`config.mk`:
```
export PLATFORM = ihp-sg13g2
export DESIGN_NAME = seg7_scan
export DESIGN_NICKNAME = d
export VERILOG_FILES = /design/src/rtl/seg7_scan_pkg.sv /design/src/rtl/seg7_scan_hex_to_seg7.sv /design/src/rtl/seg7_scan.sv
export SDC_FILE = /design/constraint.sdc
export NUM_CORES = 1
export LEC_CHECK = 0
export BUFFER_PORTS_ARGS = -buffer_cell sg13g2_buf_2
export CORE_MARGIN = 20
export CORE_UTILIZATION = 30
export CTS_CLUSTER_SIZE = 6
export DETAILED_ROUTE_END_ITERATION = 10
export HOLD_SLACK_MARGIN = 0.02
export REMOVE_ABC_BUFFERS = 1
export SLEW_MARGIN = 20
export SYNTH_ARGS = -nofsm -noshare
export SYNTH_HDL_FRONTEND = slang
export SYNTH_SLANG_ARGS = --single-unit
```
`constraint.sdc`:
```
create_clock -name CLK -period 3.24 [get_ports CLK]
set_input_delay 0.324 -clock CLK [delete_from_list [all_inputs] [get_ports CLK]]
set_output_delay 0.324 -clock CLK [all_outputs]
set_load 0.005 [all_outputs]
```
`src/rtl/seg7_scan_pkg.sv`:
```
// seg7_scan shared types and constants.
// Digit count, segment width, blank patterns.
package seg7_scan_pkg;

  localparam int NUM_DIGITS = 4;
  localparam int SEG_W      = 7;
  localparam int VAL_W      = 4 * NUM_DIGITS;

  localparam logic [SEG_W-1:0] SEG_OFF = 7'h7F;
  localparam logic [NUM_DIGITS-1:0] AN_OFF = 4'hF;

  typedef enum logic {
    PH_BLANK,
    PH_SHOW
  } phase_e;

  typedef struct packed {
    logic [VAL_W-1:0]      value;
    logic [NUM_DIGITS-1:0] dp;
    logic                  lz;
  } frame_t;

endpackage

```
`src/rtl/seg7_scan_hex_to_seg7.sv`:
```
// Hex nibble to active-low 7-segment pattern.
// seg[0]=a ... seg[6]=g.
module hex_to_seg7
  import seg7_scan_pkg::*;
(
  input  logic [3:0]       hex,
  output logic [SEG_W-1:0] seg
);

  // Pure lookup, active-low segments
  always_comb begin
    seg = SEG_OFF;
    unique case (hex)
      4'h0: seg = 7'h40;
      4'h1: seg = 7'h79;
      4'h2: seg = 7'h24;
      4'h3: seg = 7'h30;
      4'h4: seg = 7'h19;
      4'h5: seg = 7'h12;
      4'h6: seg = 7'h02;
      4'h7: seg = 7'h78;
      4'h8: seg = 7'h00;
      4'h9: seg = 7'h10;
      4'hA: seg = 7'h08;
      4'hB: seg = 7'h03;
      4'hC: seg = 7'h46;
      4'hD: seg = 7'h21;
      4'hE: seg = 7'h06;
      4'hF: seg = 7'h0E;
    endcase
  end

endmodule

```
`src/rtl/seg7_scan.sv`:
```
// Four-digit multiplexed 7-segment scanner.
// Frame-latched inputs, blanking, LZ suppress.
module seg7_scan
  import seg7_scan_pkg::*;
#(
  parameter int REFRESH_BITS = 17,
  parameter int BLANK_CYCLES = 64
) (
  input  logic                  CLK,
  input  logic                  RESET,
  input  logic                  enable,
  input  logic [VAL_W-1:0]      value,
  input  logic [NUM_DIGITS-1:0] dp_in,
  input  logic                  blank_lz,
  output logic [NUM_DIGITS-1:0] AN,
  output logic [SEG_W-1:0]      SEG,
  output logic                  DP,
  output logic                  frame_start
);

  localparam logic [REFRESH_BITS-1:0] CNT_MAX = '1;

  logic [REFRESH_BITS-1:0] cnt;
  logic [1:0]              dig;
  logic                    run;
  logic                    wrap;
  logic                    load_frame;
  frame_t                  shadow;
  frame_t                  frame_in;
  frame_t                  frame_use;
  phase_e                  phase;
  logic [3:0]              nib;
  logic [SEG_W-1:0]        seg_hex;
  logic [NUM_DIGITS-1:0]   lz_mask;

  assign frame_in = {value, dp_in, blank_lz};
  assign wrap     = (cnt == CNT_MAX);

  // A fresh start shows the inputs at once;
  // otherwise the latched frame is used.
  assign load_frame = enable &&
    (!run || (wrap && dig == 2'd3));
  assign frame_use = run ? shadow : frame_in;

  generate
    if (BLANK_CYCLES == 0) begin : g_noblank
      assign phase = PH_SHOW;
    end else begin : g_blank
      localparam logic [REFRESH_BITS-1:0]
        BLANK_N = REFRESH_BITS'(BLANK_CYCLES);
      assign phase = (cnt < BLANK_N) ?
        PH_BLANK : PH_SHOW;
    end
  endgenerate

  // Digits blanked while all higher ones are zero
  always_comb begin
    lz_mask = '0;
    if (frame_use.lz) begin
      lz_mask[3] = (frame_use.value[15:12] == 4'h0);
      lz_mask[2] = lz_mask[3] &&
        (frame_use.value[11:8] == 4'h0);
      lz_mask[1] = lz_mask[2] &&
        (frame_use.value[7:4] == 4'h0);
    end
  end

  assign nib = frame_use.value[{dig, 2'b00} +: 4];

  hex_to_seg7 u_dec (
    .hex (nib),
    .seg (seg_hex)
  );

  // Dwell counter and digit index
  always_ff @(posedge CLK or negedge RESET) begin
    if (!RESET) begin
      cnt <= '0;
      dig <= '0;
      run <= 1'b0;
    end else if (!enable) begin
      cnt <= '0;
      dig <= '0;
      run <= 1'b0;
    end else begin
      cnt <= cnt + 1'b1;
      run <= 1'b1;
      if (wrap) dig <= dig + 1'b1;
    end
  end

  // Frame shadow registers
  always_ff @(posedge CLK or negedge RESET) begin
    if (!RESET) begin
      shadow <= '0;
    end else if (load_frame) begin
      shadow <= frame_in;
    end
  end

  // Registered display drive
  always_ff @(posedge CLK or negedge RESET) begin
    if (!RESET) begin
      AN          <= AN_OFF;
      SEG         <= SEG_OFF;
      DP          <= 1'b1;
      frame_start <= 1'b0;
    end else if (!enable) begin
      AN          <= AN_OFF;
      SEG         <= SEG_OFF;
      DP          <= 1'b1;
      frame_start <= 1'b0;
    end else begin
      frame_start <= (dig == 2'd0) &&
        (cnt == '0);
      if (phase == PH_BLANK) begin
        AN  <= AN_OFF;
        SEG <= SEG_OFF;
        DP  <= 1'b1;
      end else begin
        AN  <= ~(4'b0001 << dig);
        SEG <= lz_mask[dig] ? SEG_OFF : seg_hex;
        DP  <= ~frame_use.dp[dig];
      end
    end
  end

endmodule

```
# ---- Yosys cells after proc, flatten, opt, wreduce, memory -nomap -nowiden
# Memories as Yosys holds them, arrays and structs flattened.
# Index checks and enable logic that the tools add are counted.
dict set report word_totals {
  mem_bits_ro 112
  register_bits 54
  inputBits 24
  mem_count 1
  wordCells 52
}
# memory words word_bits read_ports rd_ports_with_merged_regs wr line
set mem_list {}
lappend mem_list {{(no name shown)} 16 7 1 0 0 seg7_scan_hex_to_seg7.sv:13} ;# unique case (hex)
dict set report op_classes {
  n_addsub 2
  reduce_logical 12
  shift 2
  eq_ne 3
  n_bitwise 2
  muxes 18
  n_lt_le_gt_ge 2
}
# cell n
set ops {}
lappend ops {{$mux 21} 1}
lappend ops {{$mux 7} 3}
lappend ops {{$add 17x1->17 const B} 1}
lappend ops {{$eq 17x17->1 const B} 1}
lappend ops {{$logic_not 17->1} 1}
lappend ops {{$lt 17x7->1 const B} 1}
lappend ops {{$mux 17} 1}
lappend ops {{$shiftx 16x5->4} 1}
lappend ops {{$logic_not 4->1} 3}
lappend ops {{$mux 4} 2}
lappend ops {{$mux 1} 6}
lappend ops {{$logic_and 1x1->1} 5}
lappend ops {{$bmux 1 s2} 2}
lappend ops {{$mux 2} 2}
lappend ops {{$not 4->4} 1}
lappend ops {{$shl 1x2->4 const A} 1}
lappend ops {{$lt 2x3->1 const B} 1}
lappend ops {{$mux 3} 1}
lappend ops {{$add 2x1->2 const B} 1}
lappend ops {{$eq 2x2->1 const B} 1}
lappend ops {{$logic_not 2->1} 1}
lappend ops {{$ne 2x1->1 const B} 1}
lappend ops {{$logic_not 1->1} 1}
lappend ops {{$logic_or 1x1->1} 1}
lappend ops {{$not 1->1} 1}

# ---- Depth between registers and ports, before layout
# Gate-level depths: netlist of run 1.
dict set report logic_depth {
  ltp_word 10
  mapped_depth 8
  ltp_nobuf 5
}

# ---- Hierarchy
# Synthesis of run 1 repeated with hierarchy kept, for this count alone.
dict set report unflattened {
  cells_unflattened 261
  area_unflattened_um2 5230.9
}
# module n_inst seq_area_each_um2 area_per_inst_um2 cells_per_inst
set modules_own_cells {}
lappend modules_own_cells {seg7_scan 1 2645.4 4826.3 226}
lappend modules_own_cells {hex_to_seg7 1 0.0 404.6 35}

# ---- Worst setup path before layout of run 1
# Ideal clock, no wire load.
dict set report synth_path {
  path_type {register -> register}
  start {register cnt[11]}
  end {register shadow[15] (netlist bit)}
  path_slack_ns 1.951
  required_ns 3.118
  t_arrival_ns 1.167
  synth_period_minus_slack_ns 1.289
  stages_incl_launch_ff 7
  path_cell_list {dfrbpq_1 and4_1 and2_1 nand3_1 o21ai_1 buf_8 mux2_1}
}
dict set report synth_between {
  elab_chain_len 4
}
# item line
set synth_lines {}
lappend synth_lines {{start: declaration} seg7_scan.sv:23} ;# logic [REFRESH_BITS-1:0] cnt;
lappend synth_lines {{start signal: assignment} seg7_scan.sv:86} ;# cnt <= cnt + 1'b1;
lappend synth_lines {{$eq 17x17->1} seg7_scan.sv:37} ;# assign wrap = (cnt == CNT_MAX);
lappend synth_lines {{$logic_and 1x1->1} seg7_scan.sv:42} ;# (!run || (wrap && dig == 2'd3));
lappend synth_lines {{$logic_or 1x1->1} seg7_scan.sv:42}
lappend synth_lines {{$logic_and 1x1->1} seg7_scan.sv:41} ;# assign load_frame = enable &&
lappend synth_lines {{end signal: assignment} seg7_scan.sv:97} ;# shadow <= frame_in;
lappend synth_lines {{end: declaration} seg7_scan.sv:28} ;# frame_t shadow;
# Every way passes these cells.
# A chain may end at the register's enable or synchronous reset.

# ---- Final worst setup path of run 1
dict set report layout_path {
  start {register cnt[2]}
  end {register shadow[14] (netlist bit)}
}
# The elaborated chain is that of the path after synthesis.

==> results of run 1 <==
-- routing by layer --
metal   routed length, um  share of wire [%]  global-route usage, %  up-vias
Metal4                102                1.2                      0        0
Metal1                  -                  -                      -     1058
Metal5                  0                  0                      0        -
Metal2               4640                 55                   10.4      896
Metal3               3740                 44                   6.22       35
-- how the worst max path moves through the flow --
stage | slack [ns] | from | cells past startpoint | endpoint
after global placement | 1.46 | cnt[2] | 7 | shadow[9]
after global routing | 1.16 | cnt[2] | 7 | shadow[14]
after floorplan | 0.88 | cnt[2] | 5 | shadow[0]
final | 1.37 | cnt[2] | 7 | shadow[14]
after CTS | 1.35 | cnt[2] | 7 | shadow[15]
after detailed placement | 1.37 | cnt[2] | 7 | shadow[15]
-- layout by cell type (no fill, tap or decap) --
master / count
a22oi_1: 4
or4_1: 2
nand2_1: 9
and2_1: 24
o21ai_1: 3
inv_1: 19
a21oi_1: 2
nand2b_1: 7
xor2_1: 3
nand3_1: 12
or2_1: 2
buf_2: 36
nand4_1: 5
and4_1: 4
mux2_1: 38
buf_4: 9
nor4_1: 6
nor3_1: 5
and3_1: 3
nand3b_1: 3
or3_1: 1
dfrbpq_1: 54
a221oi_1: 3
nor2b_1: 9
xnor2_1: 16
nor2_1: 6
buf_1: 25
mux4_1: 6
-- power by group --
group / total, mW / switching (mW) / internal [mW]
clock network: 0.240 / 0.135 / 0.104
logic: 0.130 / 0.0563 / 0.0733
registers: 0.960 / 0.0168 / 0.943
-- through the flow --
stage	cells	util, %	worst slack, ns	hold slack, ns	total power [mW]
3_3_place_gp	305	32.7	1.46	0.276	1.10
5_1_grt	316	33.6	1.16	0.262	1.37
4_1_cts	316	33.6	1.35	0.273	1.34
2_1_floorplan	244	-	0.881	0.298	1.06
3_5_place_dp	305	32.7	1.37	0.278	1.10
6_report	316	33.6	1.37	0.277	1.33
-- area by class of cell --
| cell class | instances | area (um2) | area share [%] |
|---|---|---|---|
| Inverter | 17 | 92.5 | 1.64 |
| Multi-Input combinational cell | 173 | 2270 | 40.1 |
| Clock buffer | 9 | 131 | 2.31 |
| Clock inverter | 2 | 10.9 | 0.193 |
| Sequential cell | 54 | 2650 | 46.8 |
| Timing Repair Buffer | 61 | 508 | 8.99 |
-- cell families after synthesis --
logic type | synth area share [%]
xor+xnor | 5.33
simple gates | 18.2
flops | 51.1
buf+inv | 5.08
mux | 17.7
compound gates | 2.56
-- worst register-to-register path, stage delays in order (launching register included) --
cell and delay, ns:
dfrbpq_1 0.23, nand3_1 0.14, nor4_1 0.31, nand3_1 0.19, o21ai_1 0.23, buf_1 0.24
buf_1 0.22, mux2_1 0.20
-- state kept, by name, summed over array words and instances, names as in the netlist --
signal       count
AN               4
DP               1
SEG              7
cnt             17
dig              2
frame_start      1
run              1
shadow          21
==> results.md, run 1 <==
* CP endpoint kind: flop
* Hold Path Sink: dig[1]
* Chip height at approximately 170 um
* Worst-skew pair later-pin latency at about 0.24 ns
* # Taps at 0
* Final period utilization at 57.8%
* Final Skew at around 0.0065 ns
* GRT Resource Usage Total at between 4 and 5%
* Core area at between 15000 and 20000 um2
* Initial DRT Pass Iterations at 4
* Drt drc at 0
* DR WL/cell at about 27 um
* Post-CTS Resized at 0
* CTS tree: done
* Buf/Inv on CP at 2
* Crit Path Category: flop to flop
* Vias post-DR at a little under 2000
* CP delay by family, top: simple AND/OR/NAND/NOR gates
* Number of global-route vias before repair at 2138
* CTS root buf: buf_4
* Hold path depth at 2
* Most area-hungry cell type in the Yosys netlist: dfrbpq_1
* Critical path cell sequence: nand3_1, nor4_1, nand3_1, o21ai_1, buf_1, buf_1, mux2_1
* Synth Instances at about 260
* Critical path startpoint category: flop
* Worst-Margin Slew at ~0.37 ns
* Setup TNS at 0 ns
* Initial antenna violation count at 0
* Hold Crit Class: primary input to flop
* Clock-pin slew on the worst setup and hold paths at about 0.050 ns
* Peak VDD IR at 1390 uV
* Yosys top cell area share at between 50% and 60%
* CTS Hold Bufs at 0
* IO Port Bufs at 36
* # diodes at 0
* Top cells by count, synth: dfrbpq_1 (54), mux2_1 (38), and2_1 (24)
* Final setup viols at 0
* Die ar. at 29400 um2
* P per Cell Area at 235 nW/um2
* Yosys warns at 1
* Largest net degree at the start of global routing at 9
* Seq cells post-synth at 54
* DR vias/cell at roughly 6.3
* Worst Min Path Start: enable
* Layout area overhead at 9.26%
* Synth Flop Type: dfrbpq_1
* GRT overflow at 0
* Design area at 5650 um2
* Starting Density at a little under a third
* FF-to-FF path depth at 7
* # clock sinks at 54
* Global-route wire length before repair at 13.3 mm
* Synth Cell Area at 5170 um2
* Boundary Pins at 37
* Distinct cells, synth at 29
* # fillers at between 1000 and 1500
* Sequential-to-total area share from yosys stat at between 50% and 60%
* Final Max Tran Viols at 0
* Synth area leaders: dfrbpq_1 (51%), mux2_1 (13%), xnor2_1 (4.5%), mux4_1 (4.4%), and2_1 (4.2%)
* Worst EP required at roughly 3.4 ns
* Fmax at 534 MHz
* Final GP Congestion at approximately 0.48
* Period minus WS final at 1.87 ns
* Routed Antenna Nets at 0
* Max cap viols at 0
* Post-CTS setup buffers at 0
* CP max FO at 6
* Initial DRC Count at 52
* FF-to-FF End: shadow[14]
* FP Rows at 34
* RSZ-0062 raised after global routing: no
* LEAKAGE at ~720 nW
* Final nets at 340
* Status: completed
* WL final at about 8.5 mm
* DPL Wire Length at approximately 6.8 mm
* Die Width at approximately 170 um
* Arr. time, crit path at just under 2 ns
* Reg2reg start: cnt[2]
* Crit-path max cell delay at ~0.31 ns
* Relative slew slack at a little under nine tenths
* Most common cell in the netlist: dfrbpq_1
* CTS Buffer Depth at 2
* H-tree levels at 3
* Max-fanout violation count at 0
* R2r setup slk at between 1 and 1.5 ns
* CTS buffer count at 9
* Final hold violation count at 0
* Placed cell area at around 5500 um2
* Post-Syn Area per Cell at just over 20 um2
* Slowest CP cell: nor4_1
* Layout cell share with drive strength beyond 1 at 14.2%
No activity file was read; power rests on OpenSTA's default activity.
==> run 2: changes to the inputs <==
- clock period: 3.24 -> 1.9 ns (I/O delays scaled with it)
==> results.md, run 2 (synthesis results as in run 1) <==
* LEAKAGE at 721 nW (about the same)
* CP endpoint kind: flop
* Global-route wire length before repair at 13.6 mm (+2.3%)
* Final Max Tran Viols at 0 (unchanged)
* Final nets at 343 (+0.88%)
* Arr. time, crit path at 1.67 ns (-0.32 ns)
* Post-CTS Resized at 0 (unchanged)
* Most frequent cells in the layout: dfrbpq_1 (54), mux2_1 (38), buf_2 (37)
* Relative slew slack at 85.4% (+0.20 points)
* Hold Crit Class: primary input to flop
* R2r setup slk at 0.34 ns (-1.03 ns)
* Wire length on Metal2 at 4.42 mm (-4.7%)
* FF-to-FF End: SEG[3]
* CP delay by family, top: multiplexers
* Setup TNS at 0 ns (unchanged)
* Biggest regs: shadow: 21 flops, cnt: 17 flops, SEG: 7 flops
* Final setup viols at 0 (unchanged)
* P per Cell Area at 400 nW/um2 (+70%)
* GRT overflow at 0 (unchanged)
* Status: completed
* Number of global-route vias before repair at 2199 (+2.9%)
* Critical path cell sequence: buf_1, mux2_1, mux4_1, buf_1, nor2b_1, a22oi_1, and4_1
* GRT Resource Usage Total at 4.11% (+0.086 points)
* Worst-skew pair later-pin latency at 0.23 ns (about the same)
* Period minus WS final at 1.56 ns (-0.313 ns)
* Final GP Congestion at 0.482 (-0.56%)
* Biggest register: shadow
* DR WL/cell at 26.6 um (-0.99%)
* Critical path startpoint category: flop
* CTS Hold Bufs at 0 (unchanged)
* Drt drc at 0 (unchanged)
* Vias post-DR at 2012 (+1.2%)
* DPL Wire Length at 6.83 mm (+0.78%)
* FF-to-FF path depth at 7 (unchanged)
* CTS Buffer Depth at 2 (unchanged)
* IO Port Bufs at 36 (unchanged)
* Layout cell share with drive strength beyond 1 at 14.7% (+0.49 points)
* Initial DRT Pass Iterations at 4 (unchanged)
* Buf/Inv on CP at 2 (unchanged)
* Metal4 routed WL at 212 um (+110%)
* Die ar. at 29400 um2 (unchanged)
* # diodes at 0 (unchanged)
* Most common cell after layout, fill and taps aside: dfrbpq_1
* CP Depth at 7 (unchanged)
* Worst-Margin Slew at 0.365 ns (-0.00507 ns)
* CP max FO at 8 (+2)
* Max-fanout violation count at 0 (unchanged)
* Layout area overhead at 10.0%
* CTS root buf: buf_4
* Placed cell area at 5550 um2 (+0.72%)
* Tot Pwr at 2.28 mW (+71%)
* # Taps at 0 (unchanged)
* WL final at 8.48 mm (about the same)
* CTS tree: done
* Reg2reg start: run
* Slowest CP cell: dfrbpq_1
* CTS buffer count at 9 (unchanged)
* Crit Path Category: flop to flop
* Worst EP required at 2.01 ns (-1.35 ns)
* Crit-path max cell delay at 0.26 ns (-0.05 ns)
* Chip height at 171 um (unchanged)
* Initial DRC Count at 85 (+63%)
* Initial antenna violation count at 0 (unchanged)
* Peak VDD IR at 3740 uV (+170%)
* Largest net degree at the start of global routing at 9 (unchanged)
* H-tree levels at 3 (unchanged)
* CP Capture Point: SEG[3]
* Final hold violation count at 0 (unchanged)
* Cell mode on critical path: buf_1
* Final Skew at 0.00361 ns (-0.00292 ns)
* CP startpoint: run
* Final period utilization at 82.1% (+24 points)
* Routed Antenna Nets at 0 (unchanged)
* Starting Density at 30.7% (unchanged)
* Boundary Pins at 37 (unchanged)
* RSZ-0062 raised after global routing: no
* Core area at 16800 um2 (unchanged)
* # clock sinks at 54 (unchanged)
* Fmax at 641 MHz (+20%)
* Max cap viols at 0 (unchanged)
* Max reg flops at 21 (unchanged)
* Clock-pin slew on the worst setup and hold paths at 0.05 ns (about the same)
* Die Width at 171 um (unchanged)
* DR vias/cell at 6.31 (+0.21%)
* Design area at 5690 um2 (+0.71%)
* FP Rows at 34 (unchanged)
* Post-CTS setup buffers at 0 (unchanged)
* DR WL Metal3 at 3.82 mm (+2.2%)
## run 2: cell count changes in the layout (fill, tap and decap cells not counted), sizes merged
cell	before	now
buf	70	73
## run 2: area by class of cell
cell class	count	area [um2]
Sequential cell	54	2650
Clock inverter	2	10.9
Clock buffer	9	131
Multi-Input combinational cell	173	2270
Fill cell	1094	11100
Inverter	17	92.5
Timing Repair Buffer	64	548
## run 2: per-stage QoR
stage / hold slack, ns / std cells / setup WS [ns] / utilization (%)
2_1_floorplan: 0.222 / 244 / -0.459 / -
3_3_place_gp: 0.310 / 308 / 0.399 / 33.0
3_5_place_dp: 0.309 / 308 / 0.344 / 33.0
4_1_cts: 0.128 / 319 / 0.328 / 33.8
5_1_grt: 0.125 / 319 / 0.215 / 33.8
6_report: 0.144 / 319 / 0.341 / 33.8
## run 2: worst min path at each step
stage	from	end	slack [ns]	cells past startpoint
2_1_floorplan	enable	run	0.22	0
3_3_place_gp	shadow[3]	shadow[3]	0.31	1
3_5_place_dp	shadow[9]	shadow[9]	0.31	1
4_1_cts	enable	dig[1]	0.13	2
5_1_grt	enable	dig[1]	0.12	2
6_report	enable	dig[1]	0.14	2
## run 2: power by group
| part | internal [mW] | switching, mW |
|---|---|---|
| Combinational | 0.127 | 0.0965 |
| Sequential | 1.61 | 0.0307 |
| Clock | 0.178 | 0.236 |
## run 2: layer usage
metal	up-vias	share of wire, %	global-route usage (%)
Metal5	-	0.24	0
Metal4	3	2.5	0
Metal3	34	45	6.51
Metal2	913	52	10.4
Metal1	1062	-	-
==> run 3: changes to the inputs <==
- clock period: 1.9 -> 1.5 ns (I/O delays scaled with it)
==> results.md, run 3 (synthesis results as in run 1) <==
* Core area at 16800 um2 (unchanged)
* GRT Resource Usage Total at 4.19% (+0.079 points)
* Placed cell area at 5660 um2 (+1.9%)
* Global-route wire length before repair at 13.7 mm (+0.32%)
* # diodes at 0 (unchanged)
* Slowest CP cell: dfrbpq_1
* Peak VDD IR at 5640 uV (+51%)
* Max cap viols at 0 (unchanged)
* Fmax at 687 MHz (+7.1%)
* Buf/Inv on CP at 2 (unchanged)
* CTS Hold Bufs at 0 (unchanged)
* Boundary Pins at 37 (unchanged)
* Critical path startpoint category: flop
* # fillers at 1083 (-1.0%)
* Worst EP required at 1.63 ns (-0.38 ns)
* DPL Wire Length at 6.92 mm (+1.4%)
* Final Max Tran Viols at 0 (unchanged)
* Final GP Congestion at 0.484 (+0.35%)
* Hold Crit Class: primary input to flop
* CP max FO at 8 (unchanged)
* DR WL/cell at 25.9 um (-2.4%)
* Status: completed
* CTS buffer count at 9 (unchanged)
* # clock sinks at 54 (unchanged)
* Final hold violation count at 0 (unchanged)
* Vias post-DR at 1994 (-0.89%)
* Drt drc at 0 (unchanged)
* Chip height at 171 um (unchanged)
* Period minus WS final at 1.46 ns (-0.103 ns)
* Initial DRC Count at 51 (-40%)
* Worst-Margin Slew at 0.357 ns (-0.00839 ns)
* Die ar. at 29400 um2 (unchanged)
* CTS tree: done
* Die Width at 171 um (unchanged)
* Biggest register: shadow
* FP Rows at 34 (unchanged)
* Final period utilization at 97.1% (+15 points)
* Final setup viols at 0 (unchanged)
* GRT overflow at 0 (unchanged)
* Layout cell share with drive strength beyond 1 at 17.3% (+2.5 points)
* Crit Path Category: flop to flop
* Critical path cell sequence: buf_4, mux2_1, mux4_1, buf_1, nor2b_1, nand2b_1, and4_1
* CP endpoint kind: flop
* Number of global-route vias before repair at 2230 (+1.4%)
* Routed Antenna Nets at 0 (unchanged)
* Max reg flops at 21 (unchanged)
* WL final at 8.56 mm (+0.98%)
* CTS root buf: buf_4
* CP delay by family, top: multiplexers
* Design area at 5830 um2 (+2.4%)
* IO Port Bufs at 36 (unchanged)
* Most frequent cells in the layout: dfrbpq_1 (54), buf_2 (41), mux2_1 (38)
* Most common cell after layout, fill and taps aside: dfrbpq_1
* Crit-path max cell delay at 0.25 ns (about the same)
* Fin util at 34.6% (+0.81 points)
* Arr. time, crit path at 1.58 ns (-0.09 ns)
* Biggest regs: shadow: 21 flops, cnt: 17 flops, SEG: 7 flops
* Final nets at 354 (+3.2%)
* DR vias/cell at 6.04 (-4.2%)
* Clock-pin slew on the worst setup and hold paths at 0.05 ns (about the same)
* R2r setup slk at 0.04 ns (-0.30 ns)
* H-tree levels at 3 (unchanged)
* P per Cell Area at 495 nW/um2 (+24%)
* Largest net degree at the start of global routing at 9 (unchanged)
* Max-fanout violation count at 0 (unchanged)
* # Taps at 0 (unchanged)
* Layout area overhead at 12.7%
* Starting Density at 30.7% (unchanged)
* Initial antenna violation count at 0 (unchanged)
* CTS Buffer Depth at 2 (unchanged)
* LEAKAGE at 716 nW (-0.69%)
* Initial DRT Pass Iterations at 4 (unchanged)
* Worst-skew pair later-pin latency at 0.24 ns (about the same)
* Final Skew at 0.00596 ns (+0.00236 ns)
* Relative slew slack at 85.8% (+0.33 points)
==> run 3: layout make-up <==
type	count	area (um2)	share of cell area [%]
clock buffers	9	131	2.24
clock inverters	2	10.9	0.187
inverters	17	92.5	1.59
multi-input cells	173	2280	39.2
flip-flops and latches	54	2650	45.4
repair buffers	75	666	11.4
==> run 3: worst reg2reg max path, stage delays in order (launching register included) <==
cell	delay, ns
dfrbpq_1	0.25
buf_4	0.16
mux2_1	0.20
mux4_1	0.24
buf_1	0.14
nor2b_1	0.15
nand2b_1	0.11
and4_1	0.10
==> run 3: routing by layer <==
layer / up-vias / routed length (um) / part of all wire, % / global-route usage, %
Metal1: 1092 / - / - / -
Metal2: 882 / 4680 / 55 / 10.6
Metal5: - / 0 / 0 / 0
Metal4: 0 / 63 / 0.74 / 0
Metal3: 20 / 3820 / 45 / 6.66
==> run 3: final timing paths <==
| path | from | endpoint | depth (start not counted) |
|---|---|---|---|
| worst min-delay path | enable | dig[1] | 2 |
| min in group asynchronous | RESET | shadow[19] | 1 |
| worst max register to register | run | SEG[0] | 7 |
| max in group asynchronous | RESET | cnt[6] | 3 |
| worst min register to register | shadow[10] | shadow[10] | 1 |
| worst max-delay path | run | SEG[0] | 7 |
==> run 3: metrics by stage <==
stage	hold slack (ns)	setup slack, ns	TNS, ns	power, mW	cells
floorplan	0.182	-0.859	-18.03	2.28	244
global placement	0.308	0.0959	0	2.39	316
detailed placement	0.311	0.0598	0	2.39	317
CTS	0.0966	0.0448	0	2.90	328
global route	0.0847	-0.0226	-0.0606	2.98	330
finish	0.104	0.0437	0	2.88	330
==> run 3: timing repair <==
| action | CTS | global route |
|---|---|---|
| setup buffers | 0 | 2 |
| setup endpoints to repair | 0 | 20 |
| resized for setup | 0 | 3 |
==> run 3: report_power, final <==
part / internal [mW] / switching (mW)
clock: 0.225 / 0.285
sequential: 2.04 / 0.0336
combinational: 0.171 / 0.130
total: 2.43 / 0.449
